$ cat src/rtl/xor_stream_cipher.sv
// XOR stream cipher (static key or per-packet Galois-LFSR keystream); 1-cycle registered output.
// Backpressure: s_ready follows the output register (~m_valid | m_ready) and drops during seed_load.
module xor_stream_cipher #(
  parameter int                 DATA_W       = 8,
  parameter int                 LFSR_W       = 32,
  parameter logic [LFSR_W-1:0]  TAPS         = 32'h8020_0003,
  parameter logic [LFSR_W-1:0]  DEFAULT_SEED = 32'hACE1_2468,
  parameter int                 CNT_W        = 16
) (
  input  logic              clk,
  input  logic              rst,
  input  logic              mode,
  input  logic [DATA_W-1:0] key,
  input  logic              seed_load,
  input  logic [LFSR_W-1:0] seed,
  input  logic              s_valid,
  output logic              s_ready,
  input  logic [DATA_W-1:0] s_data,
  input  logic              s_last,
  output logic              m_valid,
  input  logic              m_ready,
  output logic [DATA_W-1:0] m_data,
  output logic              m_last,
  output logic              busy,
  output logic [CNT_W-1:0]  pkt_count
);

  if (DATA_W < 1 || DATA_W > LFSR_W) begin : g_bad_width
    $error("xor_stream_cipher: DATA_W must be within 1..LFSR_W");
  end
  if (DEFAULT_SEED == '0) begin : g_bad_seed
    $error("xor_stream_cipher: DEFAULT_SEED must be nonzero");
  end

  logic [LFSR_W-1:0] seed_reg;
  logic [LFSR_W-1:0] lfsr;
  logic              mode_q;
  logic              accept;
  logic              pkt_mode;
  logic [DATA_W-1:0] ks;
  logic [LFSR_W-1:0] lfsr_next;
  logic [LFSR_W-1:0] seed_nz;

  // One keystream word consumes DATA_W Galois steps, unrolled within the cycle.
  function automatic logic [LFSR_W-1:0] lfsr_advance(input logic [LFSR_W-1:0] v);
    logic [LFSR_W-1:0] r;
    r = v;
    for (int i = 0; i < DATA_W; i++) begin
      r = (r >> 1) ^ (r[0] ? TAPS : '0);
    end
    return r;
  endfunction

  assign s_ready   = (~m_valid | m_ready) & ~seed_load;
  assign accept    = s_valid & s_ready;
  assign pkt_mode  = busy ? mode_q : mode;
  assign ks        = pkt_mode ? lfsr[DATA_W-1:0] : key;
  assign lfsr_next = lfsr_advance(lfsr);
  assign seed_nz   = (seed == '0) ? DEFAULT_SEED : seed;

  always_ff @(posedge clk) begin
    if (rst) begin
      seed_reg  <= DEFAULT_SEED;
      lfsr      <= DEFAULT_SEED;
      mode_q    <= 1'b0;
      busy      <= 1'b0;
      pkt_count <= '0;
      m_valid   <= 1'b0;
      m_data    <= '0;
      m_last    <= 1'b0;
    end else begin
      // seed_load and accept are mutually exclusive because s_ready is low during a load.
      if (seed_load) begin
        seed_reg <= seed_nz;
        lfsr     <= seed_nz;
      end else if (accept) begin
        if (s_last) begin
          lfsr <= seed_reg;
        end else if (pkt_mode) begin
          lfsr <= lfsr_next;
        end
      end

      if (accept) begin
        m_valid <= 1'b1;
        m_data  <= s_data ^ ks;
        m_last  <= s_last;
        busy    <= ~s_last;
        if (!busy) begin
          mode_q <= mode;
        end
        if (s_last) begin
          pkt_count <= pkt_count + CNT_W'(1);
        end
      end else if (m_ready) begin
        m_valid <= 1'b0;
      end
    end
  end

endmodule

$ cat config.mk
export PLATFORM = ihp-sg13g2
export DESIGN_NAME = xor_stream_cipher
export DESIGN_NICKNAME = d
export VERILOG_FILES = /design/src/rtl/xor_stream_cipher.sv
export SDC_FILE = /design/constraint.sdc
export NUM_CORES = 1
export LEC_CHECK = 0
export ABC_CLOCK_PERIOD_IN_PS = 1500
export BUFFER_PORTS_ARGS = -buffer_cell sg13g2_buf_2
export CAP_MARGIN = 20
export CORE_UTILIZATION = 55
export DETAILED_ROUTE_END_ITERATION = 16
export HOLD_SLACK_MARGIN = 0.03
export MAX_ROUTING_LAYER = Metal4
export PLACE_DENSITY_LB_ADDON = 0.15
export SETUP_SLACK_MARGIN = 0.2
export SLEW_MARGIN = 10
export SYNTH_ARGS = -nofsm -noshare
export SYNTH_HDL_FRONTEND = slang
export SYNTH_SLANG_ARGS = --single-unit
$ cat constraint.sdc
create_clock -name clk -period 1.5 [get_ports clk]
set_input_delay 0.15 -clock clk [delete_from_list [all_inputs] [get_ports clk]]
set_output_delay 0.15 -clock clk [all_outputs]
set_load 0.01 [all_outputs]
==> results.yml, run 1 <==
cts:
  cts_tree: "done"
  cts.path.max_buffers: 2
  htreeDepth: 4
  root_buffer: "buf_4"
  clk_pin_slew_ns: 0.04
  clk_latency_ns: 0.33
  cts_buffers: 17
  clock-sinks: 92
critical_path:
  critical_path.max_fanout: 4
  worstSetupEndpointType: "flop"
  cp.required_ns: 1.71
  startpoint_type: "flop"
  crit_type: "flop to flop"
  arrival_ns: 1.51
  worstRegToRegCells: 7
sta:
  drv_fanout: 1
  whs_ns: 0.05881
  max_slew_margin_pct: 89.12
  final-setup-viol-count: 0
  fin_skew_ns: 0.006944
  fmax_mhz: 767.3
  period_share_pct: 86.89
  period_needed_ns: 1.303
  hold_violations: 0
  rsz0062_at_grt: "yes"
  tightest_slew_ns: 0.2728
  drv_slew: 0
placement:
  io_buffers: 82
  place_hpwl_um: 14820
  placed_area_um2: 10470
  gp_congestion: 0.6421
  dp.cells: 747
power:
  finalPower_mw: 5.650
  cellLeakagePower_nw: 341.2
  power.density_nw_per_um2: 491.7
  irDropWorstVdd_mv: 11.69
global_route:
  grt_max_degree: 17
  antenna_found_initial: 0
  metal4_usage_pct: 0
  grt_overflow: 0
  grtUsagemetal2_pct: 24.84
  metal3_usage_pct: 15.40
  grt_pass1_wl_um: 29570
  grt_usage_pct: 13.60
  top_usage_layer: "Metal2"
  grt_pass1_vias: 4644
route:
  wl_metal4_um: 862
  ant_nets: 0
  firstDrtPassIters: 4
  wl_per_cell_um: 23.70
  vias: 4525
  drcViolationCount: 0
  wirelength_metal2_um: 10120
  wl_um: 19240
  routed-wl-metal3_um: 8254
  drt_iter0_drc: 231
  via_per_inst: 5.573
outcome:
  status: "finished, violations left"
  violations: "fanout limit"
floorplanning:
  die_w_um: 162.8
  start_util_pct: 56.57
  fp-row-count: 33
  die-area_um2: 26490
  die_height_um: 162.8
  io_pins: 83
  coreArea_um2: 15870
  n_tap_cell: 0
yosys:
  yosysMostFrequentCell: "dfrbpq_1"
  ys_top_cells_by_area: "dfrbpq_1 (50%), a21oi_1 (7.3%), o21ai_1 (6.1%)"
  syn_inst: 550
  synth_area_um2: 8976
  yosys_warnings: 1
  ys_top_cells_by_count: "dfrbpq_1 (92), a21oi_1 (72), nand2_1 (65), o21ai_1 (60), nor2_1 (58)"
  ys_seq_area_share_pct: 50.21
  synth_top_area_share_pct: 50.21
  avgSynthCellArea_um2: 16.32
  ys.flop_type: "dfrbpq_1"
  yosysUniqueCellTypes: 29
  synth_seq_cells: 92
  yosys.area.top_type: "dfrbpq_1"
final_layout:
  area_delta_synth_final_pct: 28.02
  n_antenna_cell: 0
  fin_nets: 865
  instances_no_fill: 812
  nFillCells: 743
  fin_area_um2: 11490
  drive_above_1_share_pct: 16.50
flow_run:
  cap_violations: 0
worst_hold_path:
  whs_path_depth: 3
  hp-class: "input pin to flop"
[where the power goes]
part           internal (mW)  switching, mW
Clock                  0.812          0.614
Combinational          0.355          0.392
Sequential              3.41         0.0634
[worst max-delay path, stage by stage (launching register included)]
cell	delay [ns]
dfrbpq_2	0.23
xnor2_1	0.11
xnor2_1	0.14
xor2_1	0.26
buf_1	0.14
nor4_1	0.05
nor4_1	0.17
a21oi_1	0.09
[final timing paths]
path / from / to / slack [ns]
worst max register to register: lfsr[3] / lfsr[19] / 0.20
worst min-delay path: seed[14] / seed_reg[14] / 0.06
worst min register to register: m_data[3] / m_data[3] / 0.30
worst max-delay path: lfsr[3] / lfsr[19] / 0.20
[metal layers]
layer	part of all wire (%)	vias up
Metal5	0	-
Metal4	4.5	0
Metal3	43	142
Metal2	53	2030
Metal1	-	2353
[final cells by class]
class	count	area (um^2)	area share [%]
tie cells	92	667.7	5.811
repair buffers	191	1802	15.68
clock inverters	4	21.77	0.1895
inverters	11	59.88	0.5211
flip-flops and latches	92	4525	39.38
clock buffers	17	391.9	3.411
multi-input cells	405	4023	35.01
[stage by stage]
stage | setup TNS (ns) | util [%] | worst slack, ns
global placement | -0.3571 | 65.96 | -0.03130
floorplan | 0 | - | 0.2057
CTS | 0 | 70.65 | 0.1996
global route | 0 | 72.42 | 0.1145
detailed placement | -0.09665 | 65.96 | -0.03521
finish | 0 | 72.42 | 0.1967
[cells in the final DEF, fill, tap and decap left out, types with 2 or more instances in the layout]
| cell | synthesis | layout |
|---|---|---|
| a21oi_1 | 72 | 71 |
| nand2b_1 | 24 | 23 |
| a221oi_1 | 3 | 3 |
| buf_4 | 3 | 4 |
| nor2b_1 | 14 | 13 |
| xnor2_1 | 19 | 19 |
| and4_1 | 3 | 2 |
| dlygate4sd3_1 | 0 | 23 |
| xor2_1 | 25 | 25 |
| nand2_1 | 65 | 64 |
| buf_1 | 28 | 71 |
| and2_1 | 3 | 3 |
| o21ai_1 | 60 | 60 |
| dfrbpq_2 | 0 | 10 |
| mux2_1 | 20 | 20 |
| a21o_1 | 4 | 4 |
| a22oi_1 | 3 | 3 |
| tiehi | 1 | 92 |
| buf_8 | 5 | 17 |
| nor2_1 | 58 | 57 |
| nand3_1 | 5 | 5 |
| dfrbpq_1 | 92 | 82 |
| nor4_1 | 10 | 10 |
| inv_1 | 11 | 15 |
| nand4_1 | 6 | 6 |
| nor3_1 | 3 | 2 |
| or2_1 | 4 | 4 |
| buf_2 | 5 | 93 |
| mux2_2 | 2 | 2 |
[timing repair]
action / in CTS / in global routing
gates resized for setup: 7 / 21
hold buffers: 15 / 8
hold endpoints to repair: 15 / 8
pin swaps: 5 / 13
cloned: 0 / 0
setup buffers: 9 / 12
endpoints found under the setup margin: 17 / 36
[kinds of logic after synthesis]
group                  synth area share, %
AO/OA/AOI/OAI                        14.76
multiplexers                         4.488
XOR/XNOR                             7.116
AND/OR/NAND/NOR                      18.11
buffers and inverters                5.236
flip-flops                           50.21
other                              0.08086
No activity file was read; power rests on OpenSTA's default activity.
==> run 2: changes to the inputs <==
Settings changed: ABC_CLOCK_PERIOD_IN_PS 1500 to 1250.
Clock period 1.5 ns to 1.25 ns, I/O delays scaled along.
==> results.yml, run 2 (same netlist as run 1, synthesis figures left out) <==
outcome:
  status: "finished, violations left"
  violations: "fanout limit, setup timing"
sta:
  rsz0062_at_grt: "yes"
  final-setup-viol-count: 17
  hold_violations: 0
  tightest_slew_ns: 0.2320
  max_slew_margin_pct: 90.75
  fin_skew_ns: 0.009669
  setup-tns-final_ns: -0.9720
  drv_fanout: 1
  fmax_mhz: 721.2
  setup_ws_ns: -0.1366
  drv_slew: 0
  period_share_pct: 110.9
  period_needed_ns: 1.387
  whs_ns: 0.04089
placement:
  io_buffers: 82
  dp.cells: 778
  place_hpwl_um: 15020
  gp_congestion: 0.6324
  dp_slack_ns: -0.1472
  placed_area_um2: 10890
final_layout:
  fin_area_um2: 12610
  instances_no_fill: 866
  area_delta_synth_final_pct: 40.45
  n_antenna_cell: 0
  layout_common_cells: "buf_2 (111), tiehi (92), buf_1 (92)"
  fin_nets: 909
  drive_above_1_share_pct: 25.52
  layout_commonest_cell: "buf_2"
  final_core_util_pct: 79.45
critical_path:
  worstSetupEndpointType: "flop"
  path_cells: "xnor2_1 > xnor2_1 > xor2_1 > buf_2 > xor2_1 > xnor2_1 > a21o_1"
  startpoint_type: "flop"
  critPathMaxStageDelay_ns: 0.22
  cpMaxStageDelayCell: "dfrbpq_2"
  arrival_ns: 1.61
  cp.required_ns: 1.47
  crit_type: "flop to flop"
  crit_top_cell: "xnor2_1"
  critical_path.max_fanout: 4
floorplanning:
  n_tap_cell: 0
  io_pins: 83
  die-area_um2: 26490
  start_util_pct: 56.57
  die_w_um: 162.8
  fp-row-count: 33
  coreArea_um2: 15870
  die_height_um: 162.8
route:
  vias: 4933
  firstDrtPassIters: 5
  wl_per_cell_um: 25.21
  drt_iter0_drc: 308
  drcViolationCount: 0
  via_per_inst: 5.696
  wl_um: 21830
  ant_nets: 0
cts:
  root_buffer: "buf_4"
  cts_buffers: 17
  cts.path.max_buffers: 2
  htreeDepth: 4
  clk_latency_ns: 0.34
  clk_pin_slew_ns: 0.04
  cts_tree: "done"
  clock-sinks: 92
flow_run:
  cap_violations: 0
power:
  seq_power_share_pct: 57.8
  p_int_mw: 5.754
  cellLeakagePower_nw: 310.3
  combPwrFrac_pct: 16.5
  switching_share_pct: 20.19
  power.density_nw_per_um2: 571.9
  p_switching_mw: 1.456
  pwr-share-clk_pct: 25.7
  irDropWorstVdd_mv: 12.99
  finalPower_mw: 7.210
global_route:
  antenna_found_initial: 0
  grt_pass1_wl_um: 31960
  grt_pass1_vias: 4948
  grt_max_degree: 17
  grt_overflow: 0
  grt_usage_pct: 14.47
worst_hold_path:
  hp-class: "input pin to flop"
==> run 2: routing by layer <==
layer,GRT usage (%),routed length [um],up-vias
Metal5,-,0,-
Metal4,0.7112,1316,0
Metal3,15.67,8996,208
Metal2,26.68,11520,2269
Metal1,-,-,2456
==> run 2: power by group through the flow <==
stage | registers [mW] | logic (mW) | clock network [mW]
2_1_floorplan | 4.19 | 0.587 | 0
3_3_place_gp | 4.20 | 0.853 | 0
3_5_place_dp | 4.20 | 0.878 | 0
4_1_cts | 4.16 | 1.05 | 1.87
5_1_grt | 4.17 | 1.28 | 1.99
6_report | 4.17 | 1.19 | 1.85
==> run 2: what timing repair did <==
item                       in CTS  in global routing
pin swaps                      19                 43
hold buffers                   15                  1
setup buffers                  23                 18
setup endpoints to repair      54                 65
resized for setup              63                 31
hold endpoints to repair       15                  1
==> run 2: cell type report <==
cell class,count,area (um^2)
Sequential cell,92,4523
Timing Repair Buffer,235,2624
Inverter,11,59.88
Tie cell,92,667.7
Clock inverter,4,21.77
Fill cell,610,3260
Multi-Input combinational cell,405,4246
Clock buffer,27,464.5
==> run 2: critical path: cells and delay by family (launching register included) <==
kind                   cells  cell delay [ns]
AO/OA/AOI/OAI              1             0.14
XOR/XNOR                   5             0.78
buffers and inverters      1             0.14
flip-flops                 1             0.22
==> run 2: path summary, 6_finish.rpt <==
path	start	to	slack, ns	cells after the start
hold reg to reg	m_data[0]	m_data[0]	0.30	2
hold / removal	seed[10]	lfsr[10]	0.04	3
setup reg to reg	lfsr[3]	lfsr[20]	-0.14	7
setup / recovery	lfsr[3]	lfsr[20]	-0.14	7
==> run 3: changes to the inputs <==
Settings changed: CORE_UTILIZATION 55 to 42.
==> results.yml, run 3 (same netlist as run 1, synthesis figures left out) <==
power:
  seq_power_share_pct: 50.7
  p_switching_mw: 1.542
  power.density_nw_per_um2: 646.3
  pwr-share-clk_pct: 35.8
  irDropWorstVdd_mv: 20.57
  combPwrFrac_pct: 13.5
  switching_share_pct: 18.74
  finalPower_mw: 8.228
  p_int_mw: 6.685
  cellLeakagePower_nw: 601.5
route:
  via_per_inst: 5.309
  wl_um: 20130
  wl_per_cell_um: 23.46
  ant_nets: 0
  vias: 4555
  drt_iter0_drc: 314
  firstDrtPassIters: 5
  drcViolationCount: 0
global_route:
  grt_pass1_wl_um: 31640
  antenna_found_initial: 0
  grt_usage_pct: 11.55
  grt_overflow: 0
  grt_max_degree: 17
  grt_pass1_vias: 4824
critical_path:
  reg2reg_to: "pkt_count[15]"
  cp_top_family: "simple AND/OR/NAND/NOR gates"
  crit_type: "flop to flop"
  critPathMaxStageDelay_ns: 0.18
  endpoint: "pkt_count[15]"
  rrSetupSlack_ns: 0.03
  cpMaxStageDelayCell: "dfrbpq_2"
  critical_path.max_fanout: 3
  worstRegToRegCells: 7
  worst-path-stages: 7
  cp.required_ns: 1.43
  worst-path-buf-inv: 1
  startpoint_type: "flop"
  path_cells: "nand4_1 > nor4_2 > buf_2 > nand3_1 > or2_1 > nor2_2 > mux2_1"
  crit_start: "pkt_count[1]"
  arrival_ns: 1.39
  worstSetupEndpointType: "flop"
  reg2reg_from: "pkt_count[1]"
cts:
  clk_pin_slew_ns: 0.03
  cts_tree: "done"
  htreeDepth: 4
  cts_buffers: 17
  cts.path.max_buffers: 2
  root_buffer: "buf_8"
  clock-sinks: 92
  clk_latency_ns: 0.30
final_layout:
  final_core_util_pct: 60.74
  fin_nets: 901
  instances_no_fill: 858
  layout_common_cells: "buf_2 (106), buf_1 (104), tiehi (92)"
  drive_above_1_share_pct: 25.41
  fin_area_um2: 12730
  area_delta_synth_final_pct: 41.84
  n_antenna_cell: 0
  layout_commonest_cell: "buf_2"
sta:
  hold_violations: 0
  whs_ns: 0.04413
  tightest_slew_ns: 0.2214
  fmax_mhz: 821.9
  drv_slew: 0
  max_slew_margin_pct: 91.17
  period_needed_ns: 1.217
  fin_skew_ns: 0.006550
  rsz0062_at_grt: "yes"
  drv_fanout: 1
  final-setup-viol-count: 0
  period_share_pct: 97.33
floorplanning:
  n_tap_cell: 0
  die_height_um: 181.2
  coreArea_um2: 20960
  io_pins: 83
  fp-row-count: 38
  start_util_pct: 42.82
  die_w_um: 181.2
  die-area_um2: 32830
placement:
  gp_congestion: 0.6587
  place_hpwl_um: 15570
  dp.cells: 786
  io_buffers: 82
  placed_area_um2: 10900
worst_hold_path:
  hp-class: "input pin to flop"
flow_run:
  cap_violations: 0
outcome:
  status: "finished, violations left"
  violations: "fanout limit"
[run 3: cell type report]
| cell class | instances | area [um^2] |
|---|---|---|
| fillers | 1114 | 8228 |
| flip-flops and latches | 92 | 4527 |
| multi-input cells | 405 | 4242 |
| repair buffers | 227 | 2391 |
| clock buffers | 27 | 821.9 |
| tie cells | 92 | 667.7 |
| inverters | 11 | 59.88 |
| clock inverters | 4 | 21.77 |
[run 3: layer usage]
| layer | GRT usage, % | wire (um) |
|---|---|---|
| Metal2 | 20.83 | 10870 |
| Metal3 | 13.28 | 8868 |
| Metal4 | 0 | 390 |
| Metal5 | - | 0 |
[run 3: through the flow]
stage               TNS (ns)  worst slack [ns]
global placement      -5.901           -0.2558
finish                     0           0.03335
detailed placement    -6.014           -0.2787
global route         -0.3142          -0.06788
CTS                 -0.04712          -0.01744
floorplan           -0.02318          -0.02049
[run 3: how the worst min path moves through the flow]
stage | start | to | cells past startpoint
after floorplan | seed[0] | seed_reg[0] | 2
after global placement | m_data[3] | m_data[3] | 2
after detailed placement | m_data[0] | m_data[0] | 2
after CTS | seed[1] | seed_reg[1] | 3
after global routing | seed[1] | seed_reg[1] | 3
final | seed[1] | seed_reg[1] | 3
[run 3: worst register-to-register path, delay by kind of cell (launching register included)]
family | cells | stage delay, ns
buf+inv | 1 | 0.14
mux | 1 | 0.16
simple gates | 5 | 0.63
flops | 1 | 0.18
[run 3: what timing repair did]
item | 4_1_cts | 5_1_grt
hold buffers | 1 | 1
pin swaps | 56 | 57
hold endpoints to repair | 1 | 1
setup endpoints to repair | 66 | 70
setup buffers | 22 | 17
resized for setup | 58 | 41
[run 3: power groups by stage]
stage | combinational, mW | clock [mW] | sequential, mW
6_report | 1.11 | 2.95 | 4.17
5_1_grt | 1.22 | 3.12 | 4.18
4_1_cts | 0.993 | 3.01 | 4.17
3_5_place_dp | 0.867 | 0 | 4.20
3_3_place_gp | 0.855 | 0 | 4.20
2_1_floorplan | 0.587 | 0 | 4.19
